## config.mk

```make
export PLATFORM = asap7
export DESIGN_NAME = con_window_gen_flat
export DESIGN_NICKNAME = d
export VERILOG_FILES = /design/src/rtl/con_window_gen_if.sv /design/src/rtl/con_window_gen.sv /design/src/flat_wrapper.sv
export SDC_FILE = /design/constraint.sdc
export NUM_CORES = 2
export LEC_CHECK = 0
export ABC_AREA = 1
export BUFFER_PORTS_ARGS = -buffer_cell BUFx2_ASAP7_75t_R
export CAP_MARGIN = 10
export CORE_AREA = 1 1 57.8 80.6
export CORNER = TC
export CTS_CLUSTER_DIAMETER = 40
export DETAILED_ROUTE_END_ITERATION = 12
export DIE_AREA = 0 0 58.8 81.6
export PLACE_DENSITY_LB_ADDON = 0.1
export SLEW_MARGIN = 10
export SYNTH_ARGS = -nofsm -noshare
export SYNTH_HDL_FRONTEND = slang
export SYNTH_SLANG_ARGS = --single-unit
```

## constraint.sdc

```tcl
# times in ps, capacitances in fF
create_clock -name clk -period 980 [get_ports clk]
set_input_delay 196 -clock clk [delete_from_list [all_inputs] [get_ports clk]]
set_output_delay 196 -clock clk [all_outputs]
set_load 3 [all_outputs]
```

## src/rtl/con_window_gen_if.sv

```systemverilog
// Pixel-stream / window bus between the pixel source, con_window_gen and the MAC array.
// With CON_LINE_ERR_EN defined the bus also carries line_err and err_cnt.
interface con_window_gen_if #(
  parameter int IMA = 8,
  parameter int K   = 7
);
  logic [IMA-1:0]     ima;
  logic               enable;
  logic               frame_start_in;
  logic               line_start_in;
  logic               frame_end_in;
  logic [IMA*K*K-1:0] win;
  logic               out_valid;
  logic               frame_start_out;
  logic               line_start_out;
  logic               frame_end_out;
`ifdef CON_LINE_ERR_EN
  logic               line_err;
  logic [7:0]         err_cnt;
`endif

  modport master (
    output ima, enable, frame_start_in, line_start_in, frame_end_in,
    input  win, out_valid, frame_start_out, line_start_out, frame_end_out
`ifdef CON_LINE_ERR_EN
    , input line_err, err_cnt
`endif
  );

  modport slave (
    input  ima, enable, frame_start_in, line_start_in, frame_end_in,
    output win, out_valid, frame_start_out, line_start_out, frame_end_out
`ifdef CON_LINE_ERR_EN
    , output line_err, err_cnt
`endif
  );
endinterface

```

## src/rtl/con_window_gen.sv

```systemverilog
// Sliding KxK window generator over a raster pixel stream, K-1 line buffers deep.
// Optional macro CON_LINE_ERR_EN adds line_err / err_cnt line-length checking.
//
// state  | meaning
// S_HOLD | after reset or frame_end: counters frozen, buffers written, no windows
// S_RUN  | inside a frame: col/row track each beat, windows emitted
module con_window_gen #(
  parameter int IMA    = 8,
  parameter int LINE_W = 32,
  parameter int K      = 7,
  parameter int CW     = 10
) (
  input logic              clk,
  input logic              rst_n,
  con_window_gen_if.slave  bus
);

  localparam int            AW     = $clog2(LINE_W);
  localparam int            WW     = IMA * K * K;
  localparam logic [CW-1:0] KM1_C  = CW'(K - 1);
  localparam logic [CW-1:0] LAST_C = CW'(LINE_W - 1);

  typedef enum logic {S_HOLD, S_RUN} state_t;

  state_t          state_q, state_d;
  logic [CW-1:0]   col_q, col_d;
  logic [CW-1:0]   row_q, row_d;
  logic            wrap_q, wrap_d;
  logic            first_q, first_d;
  logic [WW-1:0]   win_q, win_d;
  logic            out_valid_q, out_valid_d;
  logic            fs_out_q, fs_out_d;
  logic            ls_out_q, ls_out_d;
  logic            fe_out_q, fe_out_d;
`ifdef CON_LINE_ERR_EN
  logic            err_q, err_d;
  logic [7:0]      err_cnt_q, err_cnt_d;
`endif

  logic [CW-1:0]   pix_col, pix_row;
  logic [AW-1:0]   lb_addr;
  logic            live;
  logic [IMA-1:0]  lb_q   [K-1][LINE_W];
  logic [IMA-1:0]  lb_rd  [K-1];
  logic [IMA-1:0]  col_new[K];

  assign lb_addr = pix_col[AW-1:0];

  always_comb begin
    for (int j = 0; j < K - 1; j++) begin
      lb_rd[j] = lb_q[j][lb_addr];
    end
  end

  // New window column, top (oldest line) to bottom (current pixel).
  always_comb begin
    col_new[K-1] = bus.ima;
    for (int j = 0; j < K - 1; j++) begin
      col_new[K-2-j] = lb_rd[j];
    end
  end

  always_comb begin
    state_d     = state_q;
    col_d       = col_q;
    row_d       = row_q;
    wrap_d      = wrap_q;
    first_d     = first_q;
    win_d       = win_q;
    out_valid_d = 1'b0;
    fs_out_d    = 1'b0;
    ls_out_d    = 1'b0;
    fe_out_d    = 1'b0;
    pix_col     = col_q;
    pix_row     = row_q;
    live        = 1'b0;
`ifdef CON_LINE_ERR_EN
    err_d       = 1'b0;
    err_cnt_d   = err_cnt_q;
`endif

    if (bus.enable) begin
      live = bus.frame_start_in || (state_q == S_RUN);

      if (bus.frame_start_in) begin
        pix_col = '0;
        pix_row = '0;
      end else if ((state_q == S_RUN) && (bus.line_start_in || wrap_q)) begin
        // A missing line_start after a full line is treated as if it were present.
        pix_col = '0;
        pix_row = (row_q == KM1_C) ? row_q : row_q + CW'(1);
      end

      if (live) begin
        row_d = pix_row;
        if (pix_col == LAST_C) begin
          col_d  = pix_col;
          wrap_d = 1'b1;
        end else begin
          col_d  = pix_col + CW'(1);
          wrap_d = 1'b0;
        end
      end

      for (int r = 0; r < K; r++) begin
        for (int c = 0; c < K - 1; c++) begin
          win_d[IMA*(r*K+c) +: IMA] = win_q[IMA*(r*K+c+1) +: IMA];
        end
        win_d[IMA*(r*K+K-1) +: IMA] = col_new[r];
      end

      out_valid_d = live && (pix_row >= KM1_C) && (pix_col >= KM1_C);
      ls_out_d    = out_valid_d && (pix_col == KM1_C);
      fs_out_d    = ls_out_d && first_q;
      fe_out_d    = bus.frame_end_in;

      if (bus.frame_start_in) begin
        first_d = 1'b1;
      end else if (fs_out_d) begin
        first_d = 1'b0;
      end

      if (bus.frame_end_in) begin
        state_d = S_HOLD;
      end else if (bus.frame_start_in) begin
        state_d = S_RUN;
      end

`ifdef CON_LINE_ERR_EN
      if (bus.frame_start_in) begin
        err_cnt_d = '0;
      end else if (state_q == S_RUN) begin
        err_d = (bus.line_start_in && !wrap_q && (col_q != '0)) ||
                (wrap_q && !bus.line_start_in);
        if (err_d && (err_cnt_q != 8'hFF)) begin
          err_cnt_d = err_cnt_q + 8'd1;
        end
      end
`endif
    end
  end

  always_ff @(posedge clk) begin
    if (!rst_n) begin
      state_q     <= S_HOLD;
      col_q       <= '0;
      row_q       <= '0;
      wrap_q      <= 1'b0;
      first_q     <= 1'b0;
      win_q       <= '0;
      out_valid_q <= 1'b0;
      fs_out_q    <= 1'b0;
      ls_out_q    <= 1'b0;
      fe_out_q    <= 1'b0;
`ifdef CON_LINE_ERR_EN
      err_q       <= 1'b0;
      err_cnt_q   <= '0;
`endif
    end else begin
      state_q     <= state_d;
      col_q       <= col_d;
      row_q       <= row_d;
      wrap_q      <= wrap_d;
      first_q     <= first_d;
      win_q       <= win_d;
      out_valid_q <= out_valid_d;
      fs_out_q    <= fs_out_d;
      ls_out_q    <= ls_out_d;
      fe_out_q    <= fe_out_d;
`ifdef CON_LINE_ERR_EN
      err_q       <= err_d;
      err_cnt_q   <= err_cnt_d;
`endif
    end
  end

  // Line buffers are not reset; out_valid gating keeps stale contents hidden.
  always_ff @(posedge clk) begin
    if (rst_n && bus.enable) begin
      lb_q[0][lb_addr] <= bus.ima;
      for (int j = 1; j < K - 1; j++) begin
        lb_q[j][lb_addr] <= lb_q[j-1][lb_addr];
      end
    end
  end

  assign bus.win             = win_q;
  assign bus.out_valid       = out_valid_q;
  assign bus.frame_start_out = fs_out_q;
  assign bus.line_start_out  = ls_out_q;
  assign bus.frame_end_out   = fe_out_q;
`ifdef CON_LINE_ERR_EN
  assign bus.line_err        = err_q;
  assign bus.err_cnt         = err_cnt_q;
`endif

endmodule
```

## src/flat_wrapper.sv

```systemverilog
// flat-port wrapper written by rule: the top's interface ports become plain ports
module con_window_gen_flat 
#(
  parameter int IMA    = 8,
  parameter int LINE_W = 32,
  parameter int K      = 7,
  parameter int CW     = 10
)
  (clk, rst_n, bus_ima, bus_enable, bus_frame_start_in, bus_line_start_in, bus_frame_end_in, bus_win, bus_out_valid, bus_frame_start_out, bus_line_start_out, bus_frame_end_out);
  con_window_gen_if #(.IMA(IMA), .K(K)) bus_i ();
  input logic clk;
  input logic rst_n;
  input wire logic [$bits(bus_i.ima)-1:0] bus_ima;
  input wire logic [$bits(bus_i.enable)-1:0] bus_enable;
  input wire logic [$bits(bus_i.frame_start_in)-1:0] bus_frame_start_in;
  input wire logic [$bits(bus_i.line_start_in)-1:0] bus_line_start_in;
  input wire logic [$bits(bus_i.frame_end_in)-1:0] bus_frame_end_in;
  output wire logic [$bits(bus_i.win)-1:0] bus_win;
  output wire logic [$bits(bus_i.out_valid)-1:0] bus_out_valid;
  output wire logic [$bits(bus_i.frame_start_out)-1:0] bus_frame_start_out;
  output wire logic [$bits(bus_i.line_start_out)-1:0] bus_line_start_out;
  output wire logic [$bits(bus_i.frame_end_out)-1:0] bus_frame_end_out;
  assign bus_i.ima = bus_ima;
  assign bus_i.enable = bus_enable;
  assign bus_i.frame_start_in = bus_frame_start_in;
  assign bus_i.line_start_in = bus_line_start_in;
  assign bus_i.frame_end_in = bus_frame_end_in;
  assign bus_win = bus_i.win;
  assign bus_out_valid = bus_i.out_valid;
  assign bus_frame_start_out = bus_i.frame_start_out;
  assign bus_line_start_out = bus_i.line_start_out;
  assign bus_frame_end_out = bus_i.frame_end_out;
  con_window_gen #(.IMA(IMA), .LINE_W(LINE_W), .K(K), .CW(CW)) u_core (.clk(clk), .rst_n(rst_n), .bus(bus_i));
endmodule
```

==> summary.txt <==
Status
  – Run status: finished, final reports clean

Worst hold path
  – Min-delay src: u_core.bus.win[76]
  – Worst Hold Depth: 2
  – Worst Hold Class: flop to flop
  – WHS Endpoint: u_core.bus.win[68]

Timing
  – Endpoints failing setup: 0
  – Fmax: approximately 1200 MHz
  – Tmin final: 849 ps
  – TNS Setup: 0 ps
  – Fin crit share: a little under 90%
  – Pins over their slew limit: 0
  – Final hold viol count: 0
  – RSZ-0062 raised after global routing: no
  – Worst hold margin: 59.2 ps
  – Worst relative slew slack: 11.5%
  – Worst-margin pin slew: about 280 ps
  – Final Skew: 20.8 ps

Clock network
  – CTS resizes: 0
  – Clock-pin slew on the worst setup and hold paths: about 18 ps
  – CTS buffer count: roughly 110
  – Worst-Skew Late Latency: between 100 and 150 ps
  – Post-CTS Setup Bufs: 0
  – Clock buffer depth: 3
  – H-tree Lvls: 3
  – Hold_buf cts: 0
  – CTS tree: built
  – Sink Count: a little under 2000
  – Root Buffer Master: BUFx16f

Power
  – Pwr dens: between 4000 and 5000 nW/um^2
  – Worst IR Drop VDD: roughly 1.9 mV
  – Leak: roughly 1.3 uW
  – Internal Power: between 4000 and 5000 uW
  – Logic pwr share: 20.2%
  – Clk pwr share: between 30% and 40%
  – Switching share of power: roughly 29%
  – P_sw: 1850 uW
  – Overall power: 6270 uW
  – Sequential power share: between 40% and 50%

Synthesis
  – Post-synth top cells: DFFHQNx1 (1955), NOR2x1 (1669), AOI21x1 (1646)
  – Synth Instances: approximately 11000
  – Share of async-settable or async-resettable flops after synthesis: 0%
  – Syn Area/Cell: 0.127 um^2
  – Largest cells by area after synthesis: DFFHQNx1 (42%), AOI21x1 (14%), NOR2x1 (11%), OA21x2 (5.3%), INVx1 (5.3%)
  – Yosys warnings: 1
  – Seq cells post-synth: around 2000
  – Netlist cell types: 36
  – Area fraction of the dominant cell type after synthesis: approximately 42%
  – Main synth FF type: DFFHQNx1
  – Syn nets: approximately 11000
  – Sequential area share after synthesis: between 40% and 50%
  – Most numerous cell in the Yosys netlist: DFFHQNx1
  – Synthesized area: 1350 um^2
  – Yosys top cell by area: DFFHQNx1

Placed design
  – Final HPWL DP: around 26 mm
  – Port bufs: between 400 and 500
  – Placed Instance Area: ~1400 um^2
  – # placed instances: about 11000
  – GP Congestion: 0.565

GRT
  – Largest net degree at the start of global routing: between 100 and 150
  – First-pass GRT wire length: approximately 55 mm
  – GR Overflow Total: 0
  – GR Util M4: roughly 1.5%
  – Grt M2 use: 23.0%
  – GRT Max-Usage Layer: M2
  – Vias in the first global route: roughly 77000
  – GRT Total Usage: about a tenth
  – M3 Usage GRT: roughly 21%

Setup path
  – Critical path capture point type: flop
  – R2R Setup Slk: between 200 and 250 ps
  – Critical path startpoint category: input port
  – Most numerous cell on the critical path: AOI21x1
  – R2R depth: 14
  – Reg2Reg Launch Point: u_core.state_q
  – Worst path max stage delay: 75 ps
  – Crit path cell chain: BUFx8 > INVx4 > AOI21x1 > BUFx3 > NOR2x2 > OR3x1 > BUFx6f > BUFx24 > BUFx16f > AOI21x1 > NOR2x1 > NAND2x1 > NOR2x2 > BUFx3 > AOI21x1
  – Critical path peak fanout: slightly above 80
  – Critical path required time: approximately 1100 ps
  – Arrival @ worst endpoint: roughly 940 ps
  – Reg-to-reg critical path endpoint: u_core.lb_q[4][52]
  – Slowest stage cell on the critical path: INVx4
  – Critical path type: input port to flop

Flow run
  – Max-cap check violation count: 0

Drt
  – Routed Antenna Nets: 0
  – Vias: approximately 90000
  – DRC viols: 0
  – First drt pass iteration count: 4
  – Vias per inst: approximately 7.8
  – Initial drt markers: about 1100
  – WL per Instance: around 3.4 um
  – Routed WL: between 30 and 40 mm

Floorplanning
  – FP Rows: 294
  – Initial Utilization: between 20% and 30%
  – Core ar.: approximately 4500 um^2
  – Die height: 81.6 um
  – Die Area: about 4800 um^2
  – Die width: just under 60 um
  – IO Count: 410

Finish
  – Ant diodes: 0
  – Area of the multi-input gates: roughly 630 um^2
  – Nets@finish: between 10000 and 15000
  – Final instance area: 1430 um^2
  – Area Growth Syn to Fin: 6.46%
  – Seq. cell area: between 500 and 600 um^2
  – Finished Layout Cells: 11600
  – Fillcell total: a little over 20000
  – Share of post-route cells with drive strength above 1: between 15 and 20%
## critical path: cells and delay by family
| kind | cells | cell delay, ps |
|---|---|---|
| buffers and inverters | 7 | 308 |
| and+or+nand+nor | 5 | 155 |
| AOI/OAI and AO/OA | 3 | 117 |
## power groups by stage
stage	Combinational, uW	Sequential [uW]	Clock [uW]
floorplan	1090	2810	0
global placement	1270	2810	0
detailed placement	1270	2820	0
CTS	1280	2730	2300
global route	1340	2730	2370
finish	1270	2730	2270
## final cells by class
cell class,count,area share [%]
multi-input combinational,6163,44.3
sequential,1955,39.8
inverter,1645,5.05
timing repair buffer,731,4.72
clock buffer,175,4.19
tap,884,1.80
clock inverter,24,0.221
## layer usage
metal / wire length [um] / share of wire [%] / up-vias
M2: 16900 / 43 / 52400
M4: 2230 / 5.6 / 312
M5: 501 / 1.3 / 0
M3: 20100 / 51 / 3447
M7: 0 / 0 / -
M1: - / - / 33600
M6: 0 / 0 / 0
## layout by cell type, fill, tap and decap left out, types with 9 or more instances in the layout
master and n:
OAI22x1 64, NAND2x1 547, NOR2x1 1669, AND2x2 217, OR3x1 44, BUFx10 33
BUFx6f 105, OAI21x1 156, NOR3x1 12, OA21x2 703, AO21x1 534, AOI21x1 1646
INVx1 1634, BUFx2 418, DFFHQNx1 1955, AOI22x1 354, BUFx4f 22, NOR2x2 45
NAND3x1 21, AOI221x1 9, AND3x1 96, BUFx3 199, AO22x1 22, INVx3 18
BUFx24 121
## how the worst max path moves through the flow
stage / start / endpoint / slack [ps]
after global placement: bus_enable / u_core.lb_q[4][28] / 55
after global routing: bus_enable / u_core.bus.win[164] / 135
final: bus_enable / u_core.lb_q[4][52] / 131
after detailed placement: bus_enable / u_core.lb_q[4][28] / 86
after floorplan: bus_line_start_in / u_core.lb_q[1][161] / 428
after CTS: bus_enable / u_core.bus.win[164] / 222
## stage by stage
stage               worst slack, ps  util, %
floorplan                       428        -
global placement               55.4     30.4
detailed placement             86.1     30.4
CTS                             222     31.8
global route                    135     31.8
finish                          131     31.8
## sequential cells by signal, indices dropped and copies added (netlist names)
signal and count:
u_core.bus.frame_end_out 1, u_core.bus.frame_start_out 1, u_core.bus.line_start_out 1, u_core.bus.out_valid 1, u_core.bus.win 392, u_core.col_q 10
u_core.first_q 1, u_core.lb_q 1536, u_core.row_q 10, u_core.state_q 1, u_core.wrap_q 1
## logic make-up after synthesis
kind of cell,count (synthesis),synth area share (%)
flops,1955,42.3
simple gates,2664,17.7
xor+xnor,1,0.0119
buf+inv,2498,10.5
compound gates,3498,29.4
Power figures use the tool's default switching activity.
